[src/rtl/hls_ap_ctrl_driver.sv]
// hls_ap_ctrl_driver
// Initiator side of the ap_ctrl_hs block-level handshake for the generated macc kernels.
// Takes one job at a time from the host request port and pulses kern_ap_start until the
// kernel acknowledges it. While the job runs it captures the kernel's vld-qualified outputs,
// and it returns them with status on the response port.
// A watchdog aborts a kernel that never signals ap_done. It then pulses kern_ap_rst and
// reports a timeout.
//
// Ports
//   ap_clk, ap_rst_n         clock, synchronous active-low reset
//   req_valid/req_ready      host job request; req_out30_init seeds the out30 in/out operand
//   rsp_valid/rsp_ready      response handshake
//   rsp_out13/30/31          captured kernel outputs (rsp_out30 defaults to the seed)
//   rsp_vld_mask             bit0 out13, bit1 out30, bit2 out31 seen this job
//   rsp_timeout              job aborted by the watchdog
//   rsp_latency              ap_start rise to ap_done in cycles, saturating
//   jobs_done                completed (non-timeout) jobs, wraps
//   kern_*                   ap_ctrl_hs kernel interface and data
// All outputs are registered.
module hls_ap_ctrl_driver #(
  parameter int unsigned DW             = 32,
  parameter int unsigned TIMEOUT_CYCLES = 1024,
  parameter int unsigned RST_CYCLES     = 4,
  parameter int unsigned LAT_W          = 16
) (
  input  logic             ap_clk,
  input  logic             ap_rst_n,
  input  logic             req_valid,
  output logic             req_ready,
  input  logic [DW-1:0]    req_out30_init,
  output logic             rsp_valid,
  input  logic             rsp_ready,
  output logic [DW-1:0]    rsp_out13,
  output logic [DW-1:0]    rsp_out30,
  output logic [DW-1:0]    rsp_out31,
  output logic [2:0]       rsp_vld_mask,
  output logic             rsp_timeout,
  output logic [LAT_W-1:0] rsp_latency,
  output logic [15:0]      jobs_done,
  output logic             kern_ap_start,
  output logic             kern_ap_rst,
  input  logic             kern_ap_done,
  input  logic             kern_ap_idle,
  input  logic             kern_ap_ready,
  input  logic [DW-1:0]    kern_out13,
  input  logic             kern_out13_vld,
  output logic [DW-1:0]    kern_out30_i,
  input  logic [DW-1:0]    kern_out30_o,
  input  logic             kern_out30_vld,
  input  logic [DW-1:0]    kern_out31,
  input  logic             kern_out31_vld
);

  typedef enum logic [2:0] {StIdle, StRun, StWait, StKrst, StResp} state_e;

  // The watchdog fires on the edge where the count would reach TIMEOUT_CYCLES.
  localparam logic [15:0]      TmoLast = 16'(TIMEOUT_CYCLES - 1);
  localparam logic [7:0]       RstLast = 8'(RST_CYCLES - 1);
  localparam logic [LAT_W-1:0] LatMax  = '1;
  localparam logic [LAT_W-1:0] LatOne  = LAT_W'(1);

  state_e           state_q, state_d;
  logic             req_ready_q, req_ready_d;
  logic             rsp_valid_q, rsp_valid_d;
  logic [DW-1:0]    out13_q, out13_d;
  logic [DW-1:0]    out30_q, out30_d;
  logic [DW-1:0]    out31_q, out31_d;
  logic [2:0]       mask_q, mask_d;
  logic             timeout_q, timeout_d;
  logic [LAT_W-1:0] rsp_lat_q, rsp_lat_d;
  logic [15:0]      jobs_q, jobs_d;
  logic             start_q, start_d;
  logic             krst_q, krst_d;
  logic [DW-1:0]    out30_i_q, out30_i_d;
  logic [LAT_W-1:0] lat_q, lat_d;
  logic [15:0]      tmo_q, tmo_d;
  logic [7:0]       rst_cnt_q, rst_cnt_d;
  logic [LAT_W-1:0] lat_inc;

  // ap_idle is informational only; the handshake relies on ap_ready/ap_done.
  logic unused_idle;
  assign unused_idle = kern_ap_idle;

  always_comb begin
    state_d   = state_q;
    rsp_valid_d = rsp_valid_q;
    out13_d   = out13_q;
    out30_d   = out30_q;
    out31_d   = out31_q;
    mask_d    = mask_q;
    timeout_d = timeout_q;
    rsp_lat_d = rsp_lat_q;
    jobs_d    = jobs_q;
    start_d   = start_q;
    krst_d    = krst_q;
    out30_i_d = out30_i_q;
    lat_d     = lat_q;
    tmo_d     = tmo_q;
    rst_cnt_d = rst_cnt_q;
    lat_inc   = (lat_q == LatMax) ? lat_q : lat_q + LatOne;

    unique case (state_q)
      StIdle: begin
        if (req_valid && req_ready_q) begin
          out30_i_d = req_out30_init;
          out30_d   = req_out30_init;
          mask_d    = 3'b000;
          lat_d     = '0;
          tmo_d     = '0;
          start_d   = 1'b1;
          state_d   = StRun;
        end
      end

      StRun, StWait: begin
        lat_d = lat_inc;
        tmo_d = tmo_q + 16'd1;
        if (kern_out13_vld) begin
          out13_d   = kern_out13;
          mask_d[0] = 1'b1;
        end
        if (kern_out30_vld) begin
          out30_d   = kern_out30_o;
          mask_d[1] = 1'b1;
        end
        if (kern_out31_vld) begin
          out31_d   = kern_out31;
          mask_d[2] = 1'b1;
        end
        // Priority: completion beats the watchdog, which beats a bare ap_ready.
        if (kern_ap_done) begin
          start_d     = 1'b0;
          rsp_lat_d   = lat_inc;
          jobs_d      = jobs_q + 16'd1;
          rsp_valid_d = 1'b1;
          state_d     = StResp;
        end else if (tmo_q == TmoLast) begin
          start_d   = 1'b0;
          timeout_d = 1'b1;
          rsp_lat_d = lat_inc;
          krst_d    = 1'b1;
          rst_cnt_d = '0;
          state_d   = StKrst;
        end else if (state_q == StRun && kern_ap_ready) begin
          start_d = 1'b0;
          state_d = StWait;
        end
      end

      StKrst: begin
        rst_cnt_d = rst_cnt_q + 8'd1;
        if (rst_cnt_q == RstLast) begin
          krst_d      = 1'b0;
          rsp_valid_d = 1'b1;
          state_d     = StResp;
        end
      end

      StResp: begin
        if (rsp_ready) begin
          rsp_valid_d = 1'b0;
          timeout_d   = 1'b0;
          state_d     = StIdle;
        end
      end

      default: state_d = StIdle;
    endcase

    req_ready_d = (state_d == StIdle);
  end

  always_ff @(posedge ap_clk) begin
    if (!ap_rst_n) begin
      state_q     <= StIdle;
      req_ready_q <= 1'b0;
      rsp_valid_q <= 1'b0;
      out13_q     <= '0;
      out30_q     <= '0;
      out31_q     <= '0;
      mask_q      <= '0;
      timeout_q   <= 1'b0;
      rsp_lat_q   <= '0;
      jobs_q      <= '0;
      start_q     <= 1'b0;
      krst_q      <= 1'b0;
      out30_i_q   <= '0;
      lat_q       <= '0;
      tmo_q       <= '0;
      rst_cnt_q   <= '0;
    end else begin
      state_q     <= state_d;
      req_ready_q <= req_ready_d;
      rsp_valid_q <= rsp_valid_d;
      out13_q     <= out13_d;
      out30_q     <= out30_d;
      out31_q     <= out31_d;
      mask_q      <= mask_d;
      timeout_q   <= timeout_d;
      rsp_lat_q   <= rsp_lat_d;
      jobs_q      <= jobs_d;
      start_q     <= start_d;
      krst_q      <= krst_d;
      out30_i_q   <= out30_i_d;
      lat_q       <= lat_d;
      tmo_q       <= tmo_d;
      rst_cnt_q   <= rst_cnt_d;
    end
  end

  assign req_ready     = req_ready_q;
  assign rsp_valid     = rsp_valid_q;
  assign rsp_out13     = out13_q;
  assign rsp_out30     = out30_q;
  assign rsp_out31     = out31_q;
  assign rsp_vld_mask  = mask_q;
  assign rsp_timeout   = timeout_q;
  assign rsp_latency   = rsp_lat_q;
  assign jobs_done     = jobs_q;
  assign kern_ap_start = start_q;
  assign kern_ap_rst   = krst_q;
  assign kern_out30_i  = out30_i_q;

endmodule

[config.mk]
export PLATFORM = asap7
export DESIGN_NAME = hls_ap_ctrl_driver
export DESIGN_NICKNAME = d
export VERILOG_FILES = /design/src/rtl/hls_ap_ctrl_driver.sv
export SDC_FILE = /design/constraint.sdc
export NUM_CORES = 1
export LEC_CHECK = 0
export ABC_AREA = 1
export BUFFER_PORTS_ARGS = -buffer_cell BUFx2_ASAP7_75t_R
export CORE_UTILIZATION = 48
export CORNER = BC
export DETAILED_ROUTE_END_ITERATION = 10
export PLACE_DENSITY = 0.77
export SLEW_MARGIN = 0
export SYNTH_ARGS = -nofsm -noshare
export SYNTH_HDL_FRONTEND = slang
export SYNTH_SLANG_ARGS = --single-unit
export TNS_END_PERCENT = 1
[constraint.sdc]
# times in ps, capacitances in fF
create_clock -name ap_clk -period 190 [get_ports ap_clk]
set_input_delay 9.5 -clock ap_clk [delete_from_list [all_inputs] [get_ports ap_clk]]
set_output_delay 9.5 -clock ap_clk [all_outputs]
set_load 3 [all_outputs]
==> results of run 1 <==
## registers in the layout (all words and copies together), names as in the netlist
signal / count
kern_out30_i: 32
rsp_out13: 32
rsp_out30: 32
rsp_out31: 32
jobs_done: 16
lat_q: 16
rsp_latency: 16
tmo_q: 16
rst_cnt_q: 8
rsp_vld_mask: 3
state_q: 3
kern_ap_rst: 1
kern_ap_start: 1
req_ready: 1
rsp_timeout: 1
rsp_valid: 1
## area by class of cell
cell class              count  area, sq um
fillers                  1219         79.8
multi-input cells         692         70.7
inverters                 226         10.0
flip-flops and latches    211         61.5
clock buffers              40         5.86
well taps                 128         3.73
repair buffers            891         68.5
clock inverters             2        0.394
## per-layer routing
layer	up-vias	global-route usage, %	share of wire (%)
M1	5500	-	-
M2	7537	27.7	29
M3	1404	27.3	50
M4	302	3.84	13
M5	6	4.46	7.3
M6	0	0	0.060
M7	-	0	0
## worst register-to-register path, stage delays in order, from the launching register on
cell      delay [ps]
DFFHQNx2          47
OAI21x1           20
NOR2x2            22
INVx2             19
BUFx6f            19
AO21x1            31
OA21x2            18
OA21x2            16
## cells by family (layout without fill, tap and decap cells)
kind of cell | after synthesis | after routing | share of synthesized area (%)
compound gates | 356 | 356 | 26.0
xor+xnor | 4 | 4 | 0.438
buf+inv | 287 | 1159 | 10.3
flops | 211 | 211 | 42.0
simple gates | 332 | 332 | 21.3
## repair_timing
action,in CTS,in global routing
resized for setup,7,23
hold buffers,340,153
endpoints found under the setup margin,65,135
hold endpoints to repair,157,76
setup buffers,2,4
pin swaps,5,18
cloned,0,1
## metrics by stage
stage | total power [uW] | cells | util, %
after floorplan | 2320 | 1190 | -
after CTS | 4040 | 2032 | 69.2
final | 4190 | 2190 | 73.5
after detailed placement | 2540 | 1648 | 58.7
after global placement | 2530 | 1648 | 58.7
after global routing | 4270 | 2190 | 73.5
## synthesized netlist by cell type (6+ instances only)
cell type,instances
AOI21x1,40
NOR2x1,68
OA211x2,71
NAND2x2,6
AND2x2,57
OAI21x1,43
OA21x2,153
BUFx2,47
AND3x1,27
NOR3x1,7
NAND2x1,139
NAND3x1,11
AO21x1,47
DFFHQNx1,211
INVx1,221
## worst max path at each step
stage	from	to	slack [ps]	cells past startpoint
6_report	state_q[1]	rsp_out30[0]	-12	7
5_1_grt	state_q[1]	rsp_out30[0]	-16	7
4_1_cts	state_q[0]	jobs_done[10]	-8	9
3_5_place_dp	state_q[0]	jobs_done[10]	-11	9
3_3_place_gp	state_q[0]	jobs_done[10]	-8	9
2_1_floorplan	state_q[1]	rsp_out30[10]	-20	8
## power by group through the flow
stage	Sequential, uW	Combinational (uW)	Clock [uW]
after floorplan	1880	444	0
after global placement	1880	652	0
after detailed placement	1880	655	0
after CTS	1830	818	1390
after global routing	1840	965	1470
final	1840	943	1420
==> results.yml, run 1 <==
run_status:
  outcome: "complete, but fails checks"
  violations: "setup timing"
finish:
  layout_common_cells: "BUFx2 (805), INVx1 (221), DFFHQNx1 (210), OA21x2 (153), NAND2x1 (136)"
  stdcell_area_sq_um: 221
  nNetsFinal: 2186
  drive_gt1_share_pct: 60.5
  final_common_cell: "BUFx2"
  area_delta_synth_final_pct: 50.7
  diodes: 0
floorplanning:
  boundaryPins: 306
  die-area_sq_um: 379
  core_sq_um: 300
  die_w_um: 19.5
  start_util_pct: 48.7
  die_h_um: 19.5
  fp-row-count: 64
critical_path:
  cp_slowest_cell: "DFFHQNx2"
  path_delay_family: "compound AO/OA/AOI/OAI gates"
  reg2reg_to: "rsp_out30[0]"
  ff2ff_setup_slack_ps: -12
  crit_path_end_kind: "flip-flop"
  critPathRequiredTime_ps: 253
  crit_fanout: 19
  critPathArrivalTime_ps: 265
  start_kind: "flip-flop"
  cp_slowest_stage_delay_ps: 47
  setup.worst_path.class: "reg2reg"
  path_cells: "OAI21x1 -> NOR2x2 -> INVx2 -> BUFx6f -> AO21x1 -> OA21x2 -> OA21x2"
  r2r_start: "state_q[1]"
  path_buf_inv: 2
  ff2ff_path_depth: 7
  cp_common_cell: "OA21x2"
worst_hold_path:
  hold_path.class: "in2reg"
  min_delay_path_depth: 5
  holdPathEnd: "rsp_out31[19]"
  hold_path_startpoint: "kern_out31_vld"
synth:
  synthTopCellsByArea: "DFFHQNx1 (42%), OA21x2 (11%), NAND2x1 (8.3%)"
  syn_avg_cell_area_sq_um: 0.123
  netlist_area_sq_um: 146
  yosysUniqueCellTypes: 27
  async_reset_ff_share_pct: 0
  ys_seq_elements: 211
  yosys_warnings: 1
  synth_ff_type: "DFFHQNx1"
  synthCells: 1190
  synth_top_area_share_pct: 42.0
  syn_nets: 1328
  synth_top_cell_by_area: "DFFHQNx1"
  yosysSeqAreaShare_pct: 42.0
timing:
  worst_slack_ps: -11.7
  maxSlewHeadroom_pct: 77.2
  clock.fmax_mhz: 4960
  grt_setup_unrepaired: "yes"
  period_share_pct: 106
  hold_violations: 0
  tns_ps: -278
  final-setup-viol-count: 58
  finClkSkew_ps: 4.93
  hold_ws_ps: 2.09
  slew_violations: 0
  fin_crit_ps: 202
  worst_pin_slew_ps: 73.0
power_and_ir_drop:
  netSwitchingPower_uw: 1130
  irDropWorstVdd_uv: 6240
  p_int_uw: 3070
  switching_share_pct: 26.9
  p_per_area_mw_per_mm2: 19000
  clkPwrFrac_pct: 33.8
  leakage_uw: 0.146
  p_seq_share_pct: 43.8
  pwr-share-comb_pct: 22.5
detailed_routing:
  wl_m3_um: 2500
  drc: 0
  routedLengthm2_um: 1460
  initialDrtViolationCount: 280
  drt_wl_total_um: 4990
  m4_length_um: 655
  firstDrtPassIters: 4
  wire_per_inst_um: 2.28
  ant_nets: 0
  avgViaCountPerCell: 6.73
  vias: 14700
clocking:
  path_clk_slew_ps: 17
  cts_tree: "built"
  htree_levels: 1
  ctsRootBufferMaster: "BUFx4"
  clock_path_buffers: 3
  numCtsBuffers: 26
  clk_latency_ps: 72
  cts_sinks: 211
place:
  dp_hpwl_um: 2560
  gp_congestion: 0.578
  portBuffers: 304
  dpl_cell_area_sq_um: 176
  place_ws_ps: -11.3
global_route:
  gr-total-overflow: 0
  grt_max_degree: 45
  track_usage_pct: 13.0
  grt_pass1_wl_um: 6510
  grt_pass1_vias: 13000
job:
  drv_cap: 0
Power figures use the tool's default switching activity.
==> run 2, diff against run 1 <==
--- a/config.mk
+++ b/config.mk
@@ -10,7 +10,7 @@
 export CORE_UTILIZATION = 48
 export CORNER = BC
 export DETAILED_ROUTE_END_ITERATION = 10
-export PLACE_DENSITY = 0.77
+export PLACE_DENSITY_LB_ADDON = 0.15
 export SLEW_MARGIN = 0
 export SYNTH_ARGS = -nofsm -noshare
 export SYNTH_HDL_FRONTEND = slang
==> results.yml, run 2 (synthesis results as in run 1) <==
timing:
  final-setup-viol-count: 60
  hold_violations: 0
  worst_pin_slew_ps: 140
  tns_ps: -271
  clock.fmax_mhz: 4960
  fin_crit_ps: 202
  maxSlewHeadroom_pct: 56.3
  slew_violations: 0
  worst_slack_ps: -11.5
  finClkSkew_ps: 5.02
  grt_setup_unrepaired: "yes"
  period_share_pct: 106
critical_path:
  critPathRequiredTime_ps: 257
  crit_path_end_kind: "flip-flop"
  cp_slowest_stage_delay_ps: 45
  path_buf_inv: 1
  reg2reg_to: "rsp_out30[30]"
  cp_common_cell: "OA21x2"
  crit_fanout: 32
  setup.worst_path.class: "reg2reg"
  path_cells: "OAI21x1 -> NOR2x2 -> BUFx12f -> AND2x4 -> AO21x1 -> OA21x2 -> OA21x2"
  r2r_start: "state_q[0]"
  start_kind: "flip-flop"
  cp_slowest_cell: "DFFHQNx1"
  ff2ff_path_depth: 7
  critPathArrivalTime_ps: 268
  ff2ff_setup_slack_ps: -12
  path_delay_family: "compound AO/OA/AOI/OAI gates"
clocking:
  path_clk_slew_ps: 12
  ctsRootBufferMaster: "BUFx4"
  clk_latency_ps: 73
  cts_tree: "built"
  htree_levels: 1
  cts_sinks: 211
  clock_path_buffers: 3
  numCtsBuffers: 26
finish:
  stdcell_area_sq_um: 222
  diodes: 0
  drive_gt1_share_pct: 60.6
  layout_common_cells: "BUFx2 (809), INVx1 (221), DFFHQNx1 (210), OA21x2 (153), NAND2x1 (137)"
  area_delta_synth_final_pct: 51.4
  final_common_cell: "BUFx2"
  instances_no_fill: 2204
  nNetsFinal: 2199
power_and_ir_drop:
  netSwitchingPower_uw: 1080
  p_total_uw: 4250
  p_int_uw: 3170
  clkPwrFrac_pct: 35.1
  switching_share_pct: 25.5
  p_seq_share_pct: 43.1
  leakage_uw: 0.148
  irDropWorstVdd_uv: 6150
  pwr-share-comb_pct: 21.8
  p_per_area_mw_per_mm2: 19200
global_route:
  gr-total-overflow: 0
  grt_max_degree: 68
  grt_pass1_wl_um: 5970
  track_usage_pct: 11.8
  grt_pass1_vias: 12400
floorplanning:
  boundaryPins: 306
  die_w_um: 19.5
  die_h_um: 19.5
  die-area_sq_um: 379
  core_sq_um: 300
  start_util_pct: 48.7
  fp-row-count: 64
worst_hold_path:
  holdPathEnd: "kern_out30_i[1]"
  hold_path_startpoint: "req_out30_init[1]"
  min_delay_path_depth: 6
  hold_path.class: "in2reg"
detailed_routing:
  drt_wl_total_um: 4470
  firstDrtPassIters: 4
  m4_length_um: 532
  wl_m3_um: 2230
  initialDrtViolationCount: 211
  vias: 14300
  drc: 0
  wire_per_inst_um: 2.03
  routedLengthm2_um: 1440
  avgViaCountPerCell: 6.50
  ant_nets: 0
place:
  dpl_cell_area_sq_um: 177
  place_ws_ps: -8.83
  dp.cells: 1660
  dp_hpwl_um: 2480
  portBuffers: 304
  gp_congestion: 0.566
run_status:
  outcome: "complete, but fails checks"
  violations: "setup timing"
job:
  drv_cap: 0
==> run 2: timing repair <==
| item | in CTS | in global routing |
|---|---|---|
| pin swaps | 5 | 26 |
| hold buffers | 344 | 155 |
| hold endpoints to repair | 201 | 77 |
| setup buffers | 1 | 1 |
| setup endpoints to repair | 52 | 144 |
| gates resized for setup | 4 | 24 |
==> run 2: metrics by stage <==
stage,util [%],hold WS (ps)
after floorplan,-,15.1
after global placement,59.1,27.6
after detailed placement,59.1,27.8
after CTS,69.7,-24.2
after global routing,73.8,-0.654
final,73.8,2.90
==> run 2: how the worst max path moves through the flow <==
stage / from / to / slack, ps / depth (start not counted)
4_1_cts: state_q[1] / jobs_done[10] / -6 / 9
2_1_floorplan: state_q[1] / rsp_out30[10] / -20 / 8
3_3_place_gp: state_q[0] / jobs_done[10] / -6 / 9
5_1_grt: state_q[0] / jobs_done[10] / -16 / 9
3_5_place_dp: state_q[0] / jobs_done[10] / -9 / 9
6_report: state_q[0] / rsp_out30[30] / -12 / 7
==> run 2: final cells by class <==
| class | instances | area, sq um |
|---|---|---|
| Clock buffer | 43 | 6.62 |
| Fill cell | 1357 | 78.7 |
| Inverter | 226 | 10.0 |
| Multi-Input combinational cell | 692 | 70.5 |
| Sequential cell | 211 | 61.5 |
| Tap cell | 128 | 3.73 |
| Timing Repair Buffer | 904 | 69.3 |
==> run 2: routing by layer <==
metal / vias up / GRT usage [%] / part of all wire [%]
M2: 7349 / 25.6 / 32
M5: 4 / 4.10 / 5.9
M6: 2 / 0 / 0.022
M1: 5528 / - / -
M4: 296 / 3.56 / 12
M7: - / 0 / 0.045
M3: 1146 / 24.2 / 50
==> run 2: power groups by stage <==
stage | registers (uW) | clock network, uW | logic, uW
after CTS | 1830 | 1490 | 823
final | 1830 | 1490 | 928
after global routing | 1830 | 1550 | 955
after detailed placement | 1880 | 0 | 661
after global placement | 1880 | 0 | 660
after floorplan | 1880 | 0 | 444
==> run 2: worst register-to-register path, stage delays in order (launching register included) <==
cell	delay [ps]
DFFHQNx1	45
OAI21x1	24
NOR2x2	22
BUFx12f	20
AND2x4	40
AO21x1	16
OA21x2	17
OA21x2	12
